$ cat src/rtl/flow_ctrl_pkg.sv
// Shared types and defaults for the pipeline flow controller.
package flow_ctrl_pkg;

  typedef enum logic [1:0] {
    ST_RUN      = 2'd0,
    ST_MEM_WAIT = 2'd1,
    ST_ERR      = 2'd2
  } fc_state_e;

  localparam int unsigned FC_TIMEOUT_CYC_DEF = 32'd256;
  localparam int unsigned FC_CNT_W_DEF       = 32'd32;

  typedef struct packed {
    logic bk_pc;
    logic bk_ifid;
    logic bk_idex;
    logic bk_exmem;
    logic flush_ifid;
    logic flush_idex;
    logic jump_flag;
  } fc_ctrl_t;

  // Full pipeline freeze: every register holds, nothing flushed, no redirect.
  function automatic fc_ctrl_t fc_ctrl_freeze();
    fc_ctrl_t c;
    c            = '0;
    c.bk_pc      = 1'b1;
    c.bk_ifid    = 1'b1;
    c.bk_idex    = 1'b1;
    c.bk_exmem   = 1'b1;
    return c;
  endfunction

endpackage

$ cat src/rtl/fc_hazard_unit.sv
// Load-use detector: a load in EX whose destination feeds an ID-stage source.
module fc_hazard_unit (
  input  logic [4:0] id_rs1_raddr,
  input  logic       id_rs1_re,
  input  logic [4:0] id_rs2_raddr,
  input  logic       id_rs2_re,
  input  logic [4:0] idex_reg_waddr,
  input  logic       idex_reg_we,
  input  logic       idex_mtype,
  input  logic       idex_mem_rw,
  output logic       load_use
);

  logic is_load_s;
  logic rs1_hit_s;
  logic rs2_hit_s;

  // x0 is never a real dependency, so it is excluded from the load qualifier.
  assign is_load_s = idex_mtype & ~idex_mem_rw & idex_reg_we & (idex_reg_waddr != 5'd0);
  assign rs1_hit_s = id_rs1_re & (id_rs1_raddr == idex_reg_waddr);
  assign rs2_hit_s = id_rs2_re & (id_rs2_raddr == idex_reg_waddr);
  assign load_use  = is_load_s & (rs1_hit_s | rs2_hit_s);

endmodule

$ cat src/rtl/flow_ctrl.sv
// Pipeline flow controller: prioritised block/flush/redirect generation,
// memory-wait FSM with timeout, and a saturating stall-cycle counter.
module flow_ctrl
  import flow_ctrl_pkg::*;
#(
  parameter int unsigned TIMEOUT_CYC = FC_TIMEOUT_CYC_DEF,
  parameter int unsigned CNT_W       = FC_CNT_W_DEF
) (
  input  logic             clk,
  input  logic             rst_n,
  input  logic [4:0]       id_rs1_raddr_i,
  input  logic             id_rs1_re_i,
  input  logic [4:0]       id_rs2_raddr_i,
  input  logic             id_rs2_re_i,
  input  logic [4:0]       idex_reg_waddr_i,
  input  logic             idex_reg_we_i,
  input  logic             idex_mtype_i,
  input  logic             idex_mem_rw_i,
  input  logic             ex_jump_flag_i,
  input  logic [31:0]      ex_jump_pc_i,
  input  logic             mem_req_i,
  input  logic             mem_ready_i,
  output logic             fc_bk_pc_o,
  output logic             fc_bk_ifid_o,
  output logic             fc_bk_idex_o,
  output logic             fc_bk_exmem_o,
  output logic             fc_flush_ifid_o,
  output logic             fc_flush_idex_o,
  output logic             fc_jump_flag_o,
  output logic [31:0]      fc_jump_pc_o,
  output logic [CNT_W-1:0] fc_stall_cnt_o,
  output logic             fc_timeout_o
);

  localparam int unsigned     WC_W   = $clog2(TIMEOUT_CYC + 32'd1);
  localparam logic [WC_W-1:0] WC_MAX = WC_W'(TIMEOUT_CYC);
  localparam logic [WC_W-1:0] WC_ONE = WC_W'(1'b1);

  fc_state_e        state_r;
  logic [WC_W-1:0]  wait_cnt_r;
  logic [CNT_W-1:0] stall_cnt_r;
  logic             timeout_r;
  logic             mem_stall_s;
  logic             load_use_s;
  fc_ctrl_t         ctrl_s;
  logic [31:0]      jump_pc_s;

  assign mem_stall_s = mem_req_i & ~mem_ready_i;

  fc_hazard_unit u_hazard (
    .id_rs1_raddr   (id_rs1_raddr_i),
    .id_rs1_re      (id_rs1_re_i),
    .id_rs2_raddr   (id_rs2_raddr_i),
    .id_rs2_re      (id_rs2_re_i),
    .idex_reg_waddr (idex_reg_waddr_i),
    .idex_reg_we    (idex_reg_we_i),
    .idex_mtype     (idex_mtype_i),
    .idex_mem_rw    (idex_mem_rw_i),
    .load_use       (load_use_s)
  );

  // Priority mux: memory wait masks a jump so the branch stays in ID/EX.
  always_comb begin
    ctrl_s    = '0;
    jump_pc_s = 32'h0000_0000;
    if (!rst_n) begin
      ctrl_s = '0;
    end else if ((state_r == ST_ERR) || mem_stall_s) begin
      ctrl_s = fc_ctrl_freeze();
    end else if (ex_jump_flag_i) begin
      ctrl_s.jump_flag  = 1'b1;
      ctrl_s.flush_ifid = 1'b1;
      ctrl_s.flush_idex = 1'b1;
      jump_pc_s         = ex_jump_pc_i;
    end else if (load_use_s) begin
      ctrl_s.bk_pc      = 1'b1;
      ctrl_s.bk_ifid    = 1'b1;
      ctrl_s.flush_idex = 1'b1;
    end else begin
      ctrl_s = '0;
    end
  end

  // Wait/timeout FSM and the saturating stall counter.
  always_ff @(posedge clk) begin
    if (!rst_n) begin
      state_r     <= ST_RUN;
      wait_cnt_r  <= '0;
      stall_cnt_r <= '0;
      timeout_r   <= 1'b0;
    end else begin
      if (ctrl_s.bk_pc && (stall_cnt_r != {CNT_W{1'b1}})) begin
        stall_cnt_r <= stall_cnt_r + CNT_W'(1'b1);
      end
      case (state_r)
        ST_RUN: begin
          if (mem_stall_s) begin
            state_r    <= ST_MEM_WAIT;
            wait_cnt_r <= WC_ONE;
          end else begin
            wait_cnt_r <= '0;
          end
        end
        ST_MEM_WAIT: begin
          if (!mem_stall_s) begin
            state_r    <= ST_RUN;
            wait_cnt_r <= '0;
          end else if (wait_cnt_r < WC_MAX) begin
            wait_cnt_r <= wait_cnt_r + WC_ONE;
          end else begin
            state_r    <= ST_ERR;
            wait_cnt_r <= '0;
            timeout_r  <= 1'b1;
          end
        end
        ST_ERR: begin
          timeout_r <= 1'b1;
        end
        default: begin
          // An illegal encoding is treated as a fault and freezes the pipe.
          state_r   <= ST_ERR;
          timeout_r <= 1'b1;
        end
      endcase
    end
  end

  assign fc_bk_pc_o      = ctrl_s.bk_pc;
  assign fc_bk_ifid_o    = ctrl_s.bk_ifid;
  assign fc_bk_idex_o    = ctrl_s.bk_idex;
  assign fc_bk_exmem_o   = ctrl_s.bk_exmem;
  assign fc_flush_ifid_o = ctrl_s.flush_ifid;
  assign fc_flush_idex_o = ctrl_s.flush_idex;
  assign fc_jump_flag_o  = ctrl_s.jump_flag;
  assign fc_jump_pc_o    = jump_pc_s;
  assign fc_stall_cnt_o  = stall_cnt_r;
  assign fc_timeout_o    = timeout_r;

endmodule
$ cat config.mk
export PLATFORM = asap7
export DESIGN_NAME = flow_ctrl
export DESIGN_NICKNAME = d
export VERILOG_FILES = /design/src/rtl/flow_ctrl_pkg.sv /design/src/rtl/fc_hazard_unit.sv /design/src/rtl/flow_ctrl.sv
export SDC_FILE = /design/constraint.sdc
export NUM_CORES = 1
export LEC_CHECK = 0
export BUFFER_PORTS_ARGS = -buffer_cell BUFx4_ASAP7_75t_R
export CAP_MARGIN = 20
export CELL_PAD_IN_SITES_DETAIL_PLACEMENT = 1
export CELL_PAD_IN_SITES_GLOBAL_PLACEMENT = 1
export CORE_MARGIN = 0.5
export CORE_UTILIZATION = 25
export CORNER = TC
export DETAILED_ROUTE_END_ITERATION = 12
export HOLD_SLACK_MARGIN = 2.0
export PLACE_DENSITY_LB_ADDON = 0.12
export SLEW_MARGIN = 15
export SYNTH_ARGS = -nofsm -noshare
export SYNTH_HDL_FRONTEND = slang
export SYNTH_SLANG_ARGS = --single-unit
$ cat constraint.sdc
# times in ps, capacitances in fF
create_clock -name clk -period 440 [get_ports clk]
set_clock_uncertainty 20 [all_clocks]
set_input_delay 0 -clock clk [delete_from_list [all_inputs] [get_ports clk]]
set_output_delay 0 -clock clk [all_outputs]
set_load 0.5 [all_outputs]
==> flow_summary.rst, run 1 <==
.. list-table::
   :header-rows: 1

   * - Metric
     - Value
   * - Static power due to leakage
     - 56.8 nW
   * - Detailed-placement wirelength estimate
     - 754 um
   * - Status
     - completed
   * - Cell Area, Synth
     - 37.2 um^2
   * - Number of clock buffers inserted by TritonCTS
     - 5
   * - Number of detailed-routing iterations run before antenna repair
     - 2
   * - DP Worst Slack
     - 20.0 ps
   * - Fillers
     - 928
   * - Count of hold-fix buffers inserted at cts
     - 8
   * - First-pass GRT wire length
     - 1.55 mm
   * - Global router's overall resource usage
     - 0.0676
   * - Antenna Cells
     - 0
   * - Cell type contributing the most total cell area after synthesis
     - DFFHQNx1_ASAP7_75t_R
   * - Overall power of the completed layout
     - 229 uW
   * - Actual slew at the worst max-slew pin
     - 94.9 ps
   * - Nature of the critical path startpoint
     - register
   * - Wire length the detailed router placed on M2
     - 361 um
   * - CTS resizes
     - 0
   * - Via count
     - 3265
   * - Y dimension of the die
     - 13.2 um
   * - Count of warnings emitted by yosys
     - 1
   * - Setup repair after global routing missed its margin
     - false
   * - Critical Path Sink
     - fc_stall_cnt_o[27]
   * - Power density over the cells
     - 4270 mW/mm^2
   * - Number of hold violations in the final report
     - 0
   * - Latest clock arrival within the worst-skew pair
     - 57 ps
   * - Worst path required time
     - 467 ps
   * - Number of distinct standard cells referenced by the synthesized netlist
     - 32
   * - Worst endpoint data arrival time
     - 446 ps
   * - Worst setup margin
     - 20.5 ps
   * - Most instantiated flip-flop cell in the synthesis netlist
     - DFFHQNx1_ASAP7_75t_R
   * - Std cell rows
     - 45
   * - Effective utilization at floorplan
     - 0.252
   * - Post-synthesis simple-gate area fraction
     - 0.311
   * - VDD IR max
     - 1140 uV
   * - DR DRC count
     - 0
   * - Cell at the root of the clock tree
     - BUFx4_ASAP7_75t_R
   * - Area share of xor/xnor cells in the synthesized design
     - 0.0525
   * - IO buf count
     - 128
   * - Dominant cells by area after synthesis
     - DFFHQNx1_ASAP7_75t_R, AND3x1_ASAP7_75t_R, INVx1_ASAP7_75t_R
   * - Count of max-cap constraint violations
     - 0
   * - Average wire per cell in the routed design
     - 1.80 um
   * - Fraction of layout cells with a size suffix above 1
     - 0.467
   * - I/O pin count
     - 129
   * - Via count of the first global-routing pass
     - 3357
   * - Final Max Tran Viols
     - 0
   * - Min cycle time layout
     - 420 ps
   * - Maximum clock frequency
     - 2380 MHz
   * - Gpl congestion
     - 0.560
   * - Largest fanout on the critical path
     - 29
   * - R2r setup slk
     - 20 ps
   * - Worst-path clk slew
     - 26 ps
   * - FFs w/ async S/R, synth
     - 0
   * - Fin nets
     - 497
   * - Area share of the leading cell type in the synthesized netlist
     - 0.345
   * - Critical R2R Capture
     - fc_stall_cnt_o[27]
   * - Detailed-routed wire length on M4
     - 129 um
   * - Die outline area
     - 174 um^2
   * - Maximum number of pins on one net before global-route repair
     - 35
   * - Crit. End Element
     - register
   * - Worst reg-to-reg path cell count
     - 8
   * - Post-synthesis to final-layout area growth
     - 43.9%
   * - Most used standard cells in the synthesized netlist
     - AND3x1_ASAP7_75t_R, INVx1_ASAP7_75t_R, DFFHQNx1_ASAP7_75t_R
   * - Detailed router's first-iteration violation count
     - 75
   * - Complex-gate fraction of the synthesized area
     - 0.195
   * - Setup CP Type
     - reg2reg
   * - Portion of the post-synthesis area used by sequential elements
     - 0.345
   * - Total gr overflow
     - 0
   * - Buffers from clock root to sink, at most
     - 2
   * - Clock tree from TritonCTS
     - done
   * - Number of storage elements in the synthesis netlist
     - 44
   * - Footprint of the multi-input gates
     - 20.8 um^2
   * - Ratio of final minimum period to clock period
     - 0.954
   * - Syn_nets
     - 365
   * - Via density per instance
     - 6.15
   * - Total setup buffers inserted after CTS
     - 0
   * - Clock Sinks
     - 44
   * - Post-route ant nets
     - 0
   * - Core footprint
     - 148 um^2
   * - Syn_area_per_cell
     - 0.121 um^2
   * - Combinational family with the most area after synthesis
     - simple AND/OR/NAND/NOR gates
   * - Length of routed M3 wiring
     - 433 um
   * - Clock H-tree levels
     - 2
   * - Remaining max-slew budget at the tightest pin
     - 0.703
   * - DIE WIDTH
     - 13.2 um
   * - Flip-flop and latch area
     - 12.8 um^2
   * - Mapped Cells
     - 308
   * - Adder and majority gate portion of the synthesized area
     - 0
   * - Final WL
     - 955 um
   * - Reg2reg start
     - fc_stall_cnt_o[6]
   * - # setup viols final
     - 0
   * - Accumulated negative setup slack
     - 0 ps
   * - Classification of the worst-slack hold path
     - in2reg
   * - Critical path origin
     - fc_stall_cnt_o[6]
## registers in the layout, summed over array words and instances (netlist names)
name,flops
fc_timeout_o,1
state_r,2
wait_cnt_r,9
fc_stall_cnt_o,32
## power breakdown
| part | total (mW) | internal, mW | switching [mW] |
|---|---|---|---|
| Clock | 0.0688 | 0.0299 | 0.0390 |
| Sequential | 0.119 | 0.118 | 0.000612 |
| Combinational | 0.0412 | 0.0264 | 0.0147 |
| Total | 0.229 | 0.174 | 0.0543 |
## worst min-delay path by stage
stage | startpoint | end | slack (ps) | cells past startpoint
floorplan | ex_jump_pc_i[0] | fc_jump_pc_o[0] | -8 | 1
global placement | mem_ready_i | state_r[1] | 20 | 3
detailed placement | mem_ready_i | state_r[1] | 20 | 3
CTS | rst_n | fc_stall_cnt_o[25] | 8 | 4
global route | rst_n | fc_stall_cnt_o[22] | 10 | 4
finish | rst_n | fc_stall_cnt_o[25] | 10 | 4
## kinds of logic after synthesis
family	after synthesis
simple gates	123
buf+inv	65
compound gates	64
flops	44
xor+xnor	12
## metrics by stage
step	instances	cell area [um^2]	hold slack, ps	utilization
after global routing	531	53.5	10.5	0.362
after floorplan	308	37.2	-8.13	-
after detailed placement	515	52.1	20.1	0.353
after CTS	531	53.5	8.39	0.362
final	531	53.5	9.64	0.362
after global placement	515	52.1	20.0	0.353
## final cells by class
| cell class | count | area share |
|---|---|---|
| multi-input cells | 199 | 0.388 |
| clock inverters | 1 | 0.00136 |
| clock buffers | 7 | 0.0139 |
| flip-flops and latches | 44 | 0.240 |
| repair buffers | 145 | 0.271 |
| well taps | 90 | 0.0491 |
| inverters | 45 | 0.0368 |
## layer usage
metal  share of wire  track usage
M6                 0            0
M5             0.032       0.0189
M2              0.38        0.137
M7                 0            0
M4              0.14       0.0503
M3              0.45        0.125
## worst max-delay path, cell delays in order (launching register included)
cell and delay, ps:
DFFHQNx1_ASAP7_75t_R 60, OR4x1_ASAP7_75t_R 57, OR5x2_ASAP7_75t_R 71, OR4x1_ASAP7_75t_R 45
OR3x1_ASAP7_75t_R 41, OAI21x1_ASAP7_75t_R 15, BUFx6f_ASAP7_75t_R 34, OA31x2_ASAP7_75t_R 37
OA21x2_ASAP7_75t_R 21
## cells in the final DEF, fill, tap and decap left out, types with 7 or more instances in the layout
cell                  count
BUFx4_ASAP7_75t_R       133
AND3x1_ASAP7_75t_R       45
DFFHQNx1_ASAP7_75t_R     44
AO21x1_ASAP7_75t_R       14
NAND2x1_ASAP7_75t_R      10
OA21x2_ASAP7_75t_R        8
XNOR2x2_ASAP7_75t_R      10
INVx1_ASAP7_75t_R        45
BUFx3_ASAP7_75t_R         8
NOR2x1_ASAP7_75t_R        7
OR3x1_ASAP7_75t_R        16
BUFx2_ASAP7_75t_R         8
OA211x2_ASAP7_75t_R      13
AOI21x1_ASAP7_75t_R       7
OR2x2_ASAP7_75t_R         7
OR4x1_ASAP7_75t_R        10
OAI21x1_ASAP7_75t_R      16
Note: power is estimated with default switching activity, not from simulation.
==> run 2: changes to the inputs <==
--- a/config.mk
+++ b/config.mk
@@ -10,7 +10,7 @@
 export CELL_PAD_IN_SITES_DETAIL_PLACEMENT = 1
 export CELL_PAD_IN_SITES_GLOBAL_PLACEMENT = 1
 export CORE_MARGIN = 0.5
-export CORE_UTILIZATION = 25
+export CORE_UTILIZATION = 33
 export CORNER = TC
 export DETAILED_ROUTE_END_ITERATION = 12
 export HOLD_SLACK_MARGIN = 2.0
==> flow_summary.rst, run 2 (synthesized netlist as in run 1, its figures left out) <==
.. list-table::
   :header-rows: 1

   * - Metric
     - Value
   * - Min cycle time layout
     - 421 ps
   * - Hold_sp
     - rst_n
   * - Core footprint
     - 111 um^2
   * - Total gr overflow
     - 0
   * - Buffers from clock root to sink, at most
     - 2
   * - Actual slew at the worst max-slew pin
     - 94.9 ps
   * - Final WL
     - 933 um
   * - IO buf count
     - 128
   * - First-pass GRT wire length
     - 1.53 mm
   * - Leading cell type in the layout, fill and taps excluded
     - BUFx4_ASAP7_75t_R
   * - Maximum number of pins on one net before global-route repair
     - 35
   * - Wire length the detailed router placed on M2
     - 366 um
   * - Critical path origin
     - fc_stall_cnt_o[6]
   * - Static power due to leakage
     - 57.0 nW
   * - Post-route ant nets
     - 0
   * - Power density over the cells
     - 4390 mW/mm^2
   * - Final Max Tran Viols
     - 0
   * - Detailed-routed wire length on M4
     - 105 um
   * - Number of hold violations in the final report
     - 0
   * - Antenna Cells
     - 0
   * - Number of detailed-routing iterations run before antenna repair
     - 3
   * - Global router's overall resource usage
     - 0.0857
   * - Number of clock buffers inserted by TritonCTS
     - 5
   * - Setup CP Type
     - reg2reg
   * - Fraction of layout cells with a size suffix above 1
     - 0.467
   * - Gpl congestion
     - 0.572
   * - Maximum clock frequency
     - 2370 MHz
   * - Classification of the worst-slack hold path
     - in2reg
   * - I/O pin count
     - 129
   * - Effective utilization at floorplan
     - 0.335
   * - Average wire per cell in the routed design
     - 1.80 um
   * - Length of routed M3 wiring
     - 422 um
   * - Worst endpoint data arrival time
     - 447 ps
   * - Die outline area
     - 135 um^2
   * - Std cell rows
     - 39
   * - Fillers
     - 777
   * - Via density per instance
     - 6.34
   * - Remaining max-slew budget at the tightest pin
     - 0.704
   * - Status
     - completed
   * - Latest clock arrival within the worst-skew pair
     - 57 ps
   * - Largest fanout on the critical path
     - 28
   * - DR DRC count
     - 0
   * - DIE WIDTH
     - 11.6 um
   * - Crit. End Element
     - register
   * - Final core utilization
     - 0.480
   * - Detailed router's first-iteration violation count
     - 84
   * - Fin area
     - 53.2 um^2
   * - Post-synthesis to final-layout area growth
     - 43.1%
   * - Count of max-cap constraint violations
     - 0
   * - Placement-stage cell area
     - 51.7 um^2
   * - Accumulated negative setup slack
     - 0 ps
   * - Setup repair after global routing missed its margin
     - false
   * - Detailed-placement wirelength estimate
     - 737 um
   * - Footprint of the multi-input gates
     - 20.8 um^2
   * - Clock Sinks
     - 44
   * - Cell at the root of the clock tree
     - BUFx2_ASAP7_75t_R
   * - Flip-flop and latch area
     - 12.8 um^2
   * - Via count of the first global-routing pass
     - 3379
   * - Reg2reg start
     - fc_stall_cnt_o[6]
   * - Highest-count cells in the layout ignoring fill and taps
     - BUFx4_ASAP7_75t_R, INVx1_ASAP7_75t_R, AND3x1_ASAP7_75t_R
   * - Nature of the critical path startpoint
     - register
   * - Clock H-tree levels
     - 2
   * - Y dimension of the die
     - 11.6 um
   * - # setup viols final
     - 0
   * - CTS resizes
     - 0
   * - Via count
     - 3292
   * - Clock tree from TritonCTS
     - done
   * - Worst-path clk slew
     - 42 ps
   * - Fin nets
     - 497
   * - Post-Place Cells
     - 503
   * - VDD IR max
     - 2000 uV
   * - Ratio of final minimum period to clock period
     - 0.957
   * - Worst path required time
     - 466 ps
   * - Number of flip-flops under the largest register name
     - 32
   * - Number of cells in the finished layout apart from fillers
     - 519
## run 2: cell types whose count changed in the layout (fill, tap and decap cells not counted), sizes merged
cell / change
BUF: +1
INV: -1
## run 2: what timing repair did
item | 4_1_cts | 5_1_grt
hold buffers | 8 | 0
endpoints found under the hold margin | 31 | 0
setup buffers | 0 | 0
setup endpoints to repair | 0 | 0
## run 2: routing by layer
metal	track usage	up-vias	share of wire
M4	0.0530	61	0.11
M2	0.182	1711	0.39
M7	0	-	0
M1	-	1330	-
M5	0.0293	0	0.042
M6	0	0	0
M3	0.159	190	0.45
## run 2: worst paths after layout
check / end / slack, ps / depth (start not counted)
max reg2reg: fc_stall_cnt_o[27] / 19 / 8
min reg2reg: fc_stall_cnt_o[29] / 35 / 1
max: fc_stall_cnt_o[27] / 19 / 8
min: fc_stall_cnt_o[11] / 9 / 4
## run 2: power breakdown
part	leakage [nW]	internal (mW)	total (mW)	switching, mW
clock network	1.09	0.0347	0.0743	0.0396
logic	46.3	0.0264	0.0412	0.0147
registers	9.63	0.118	0.118	0.000585
total	57.0	0.179	0.234	0.0549
## run 2: cell type report
type / instances / area share
tap: 78 / 0.0427
multi-input combinational: 199 / 0.390
timing repair buffer: 145 / 0.272
sequential: 44 / 0.241
inverter: 45 / 0.0370
clock buffer: 8 / 0.0167
## run 2: worst max-delay path, stage by stage, from the launching register on
cell and delay [ps]:
DFFHQNx1_ASAP7_75t_R 63, OR4x1_ASAP7_75t_R 56, OR5x2_ASAP7_75t_R 71, OR4x1_ASAP7_75t_R 45, OR3x1_ASAP7_75t_R 41, OAI21x1_ASAP7_75t_R 17, BUFx6f_ASAP7_75t_R 36, OA31x2_ASAP7_75t_R 36
OA21x2_ASAP7_75t_R 20
## run 2: metrics by stage
| step | hold slack (ps) | setup slack [ps] | power [mW] |
|---|---|---|---|
| 6_report | 9.14 | 18.8 | 0.234 |
| 2_1_floorplan | -8.13 | 15.1 | 0.142 |
| 3_5_place_dp | 20.4 | 21.9 | 0.164 |
| 4_1_cts | 6.78 | 20.4 | 0.235 |
| 3_3_place_gp | 20.1 | 26.0 | 0.164 |
| 5_1_grt | 6.14 | 6.04 | 0.241 |
==> run 3: changes to the inputs <==
--- a/config.mk
+++ b/config.mk
@@ -15,6 +15,7 @@
 export DETAILED_ROUTE_END_ITERATION = 12
 export HOLD_SLACK_MARGIN = 2.0
 export PLACE_DENSITY_LB_ADDON = 0.12
+export SETUP_SLACK_MARGIN = 10.0
 export SLEW_MARGIN = 15
 export SYNTH_ARGS = -nofsm -noshare
 export SYNTH_HDL_FRONTEND = slang
==> constraint.sdc (replaced) <==
# times in ps, capacitances in fF
create_clock -name clk -period 440 [get_ports clk]
set_clock_uncertainty 20 [all_clocks]
set_input_delay 66 -clock clk [delete_from_list [all_inputs] [get_ports clk]]
set_output_delay 66 -clock clk [all_outputs]
set_load 0.5 [all_outputs]
==> flow_summary.rst, run 3 (synthesized netlist as in run 1, its figures left out) <==
.. list-table::
   :header-rows: 1

   * - Metric
     - Value
   * - Status
     - completed
   * - Y dimension of the die
     - 11.6 um
   * - Final WL
     - 934 um
   * - Critical path origin
     - fc_stall_cnt_o[3]
   * - Number of hold violations in the final report
     - 0
   * - Maximum number of pins on one net before global-route repair
     - 34
   * - Ratio of final minimum period to clock period
     - 0.955
   * - DP Worst Slack
     - 19.0 ps
   * - Setup repair after global routing missed its margin
     - false
   * - Total gr overflow
     - 0
   * - Core footprint
     - 111 um^2
   * - VDD IR max
     - 2160 uV
   * - Post-synthesis to final-layout area growth
     - 44.6%
   * - Detailed router's first-iteration violation count
     - 71
   * - Clock tree from TritonCTS
     - done
   * - Remaining max-slew budget at the tightest pin
     - 0.746
   * - Fin nets
     - 499
   * - Cell at the root of the clock tree
     - BUFx2_ASAP7_75t_R
   * - Highest-count cells in the layout ignoring fill and taps
     - BUFx4_ASAP7_75t_R, AND3x1_ASAP7_75t_R, INVx1_ASAP7_75t_R, DFFHQNx1_ASAP7_75t_R
   * - Classification of the worst-slack hold path
     - in2reg
   * - Largest fanout on the critical path
     - 11
   * - Std cell rows
     - 39
   * - Post-route ant nets
     - 0
   * - Average wire per cell in the routed design
     - 1.79 um
   * - Number of flip-flops under the largest register name
     - 32
   * - DR DRC count
     - 0
   * - Accumulated negative setup slack
     - 0 ps
   * - IO buf count
     - 128
   * - Clock Sinks
     - 44
   * - Crit. End Element
     - register
   * - Post-Place Cells
     - 508
   * - # setup viols final
     - 0
   * - I/O pin count
     - 129
   * - Worst endpoint data arrival time
     - 445 ps
   * - Static power due to leakage
     - 58.5 nW
   * - Global router's overall resource usage
     - 0.0859
   * - Fraction of layout cells with a size suffix above 1
     - 0.472
   * - Gpl congestion
     - 0.566
   * - Nature of the critical path startpoint
     - register
   * - Overall power of the completed layout
     - 239 uW
   * - Number of detailed-routing iterations run before antenna repair
     - 4
   * - Worst hold margin
     - 20.6 ps
   * - Via count
     - 3257
   * - Maximum clock frequency
     - 2380 MHz
   * - Setup CP Type
     - reg2reg
   * - Via count of the first global-routing pass
     - 3411
   * - Buffers from clock root to sink, at most
     - 2
   * - Antenna Cells
     - 0
   * - Length of routed M3 wiring
     - 422 um
   * - Clock H-tree levels
     - 2
   * - Worst path required time
     - 465 ps
   * - Number of clock buffers inserted by TritonCTS
     - 5
   * - First-pass GRT wire length
     - 1.56 mm
   * - Hold_sp
     - mem_ready_i
   * - Leading cell type in the layout, fill and taps excluded
     - BUFx4_ASAP7_75t_R
   * - Actual slew at the worst max-slew pin
     - 81.3 ps
   * - Reg2reg start
     - fc_stall_cnt_o[3]
   * - Power density over the cells
     - 4450 mW/mm^2
   * - Final Max Tran Viols
     - 0
   * - Count of max-cap constraint violations
     - 0
   * - Via density per instance
     - 6.25
   * - DIE WIDTH
     - 11.6 um
   * - Latest clock arrival within the worst-skew pair
     - 56 ps
   * - Worst setup margin
     - 19.8 ps
   * - Effective utilization at floorplan
     - 0.335
   * - Detailed-routed wire length on M4
     - 120 um
   * - Min cycle time layout
     - 420 ps
   * - Wire length the detailed router placed on M2
     - 348 um
   * - Number of cells in the finished layout apart from fillers
     - 521
   * - Detailed-placement wirelength estimate
     - 770 um
   * - Die outline area
     - 135 um^2
   * - Worst-path clk slew
     - 41 ps
[run 3: changes by cell type in the layout (fill, tap and decap cells not counted), sizes merged]
cell / change
BUF: +2
[run 3: metrics by stage]
stage          cell area [um^2]   util
4_1_cts                    53.2  0.480
3_5_place_dp               52.2  0.471
3_3_place_gp               52.2  0.471
5_1_grt                    53.8  0.485
2_1_floorplan              37.2      -
6_report                   53.8  0.485
[run 3: area by class of cell]
| type | instances | area [um^2] |
|---|---|---|
| Timing Repair Buffer | 147 | 14.9 |
| Fill cell | 794 | 57.1 |
| Tap cell | 78 | 2.27 |
| Sequential cell | 44 | 12.8 |
| Clock buffer | 8 | 0.991 |
| Inverter | 45 | 1.98 |
| Multi-Input combinational cell | 199 | 20.8 |
[run 3: per-layer routing]
layer  up-vias  share of wire  GRT usage
M2        1662           0.37      0.174
M4          59           0.13     0.0610
M3         202           0.45      0.161
M1        1334              -          -
M7           -              0          0
M5           0          0.046     0.0284
M6           0              0          0
[run 3: where the power goes]
| part | leakage (nW) | internal [mW] | switching [mW] |
|---|---|---|---|
| logic | 47.6 | 0.0271 | 0.0147 |
| registers | 9.63 | 0.118 | 0.000577 |
| clock network | 1.26 | 0.0404 | 0.0387 |
| total | 58.5 | 0.185 | 0.0540 |
[run 3: worst paths after layout]
kind	slack, ps	endpoint	cells after the start
max reg2reg	20	fc_stall_cnt_o[17]	8
max	20	fc_stall_cnt_o[17]	8
min reg2reg	36	fc_stall_cnt_o[29]	1
min	21	state_r[1]	3
[run 3: repair_timing]
item / 4_1_cts / 5_1_grt
setup buffers: 0 / 5
hold buffers: 0 / 0
pin swaps: 0 / 1
endpoints found under the setup margin: 1 / 5
resized for setup: 1 / 2
[run 3: critical path: stages (launching register included)]
cell and delay [ps]:
DFFHQNx1_ASAP7_75t_R 67, OR4x2_ASAP7_75t_R 50, OR5x2_ASAP7_75t_R 68, OR4x1_ASAP7_75t_R 44, OR3x1_ASAP7_75t_R 41, OAI21x1_ASAP7_75t_R 28
BUFx6f_ASAP7_75t_R 36, OR3x1_ASAP7_75t_R 24, AND3x2_ASAP7_75t_R 29
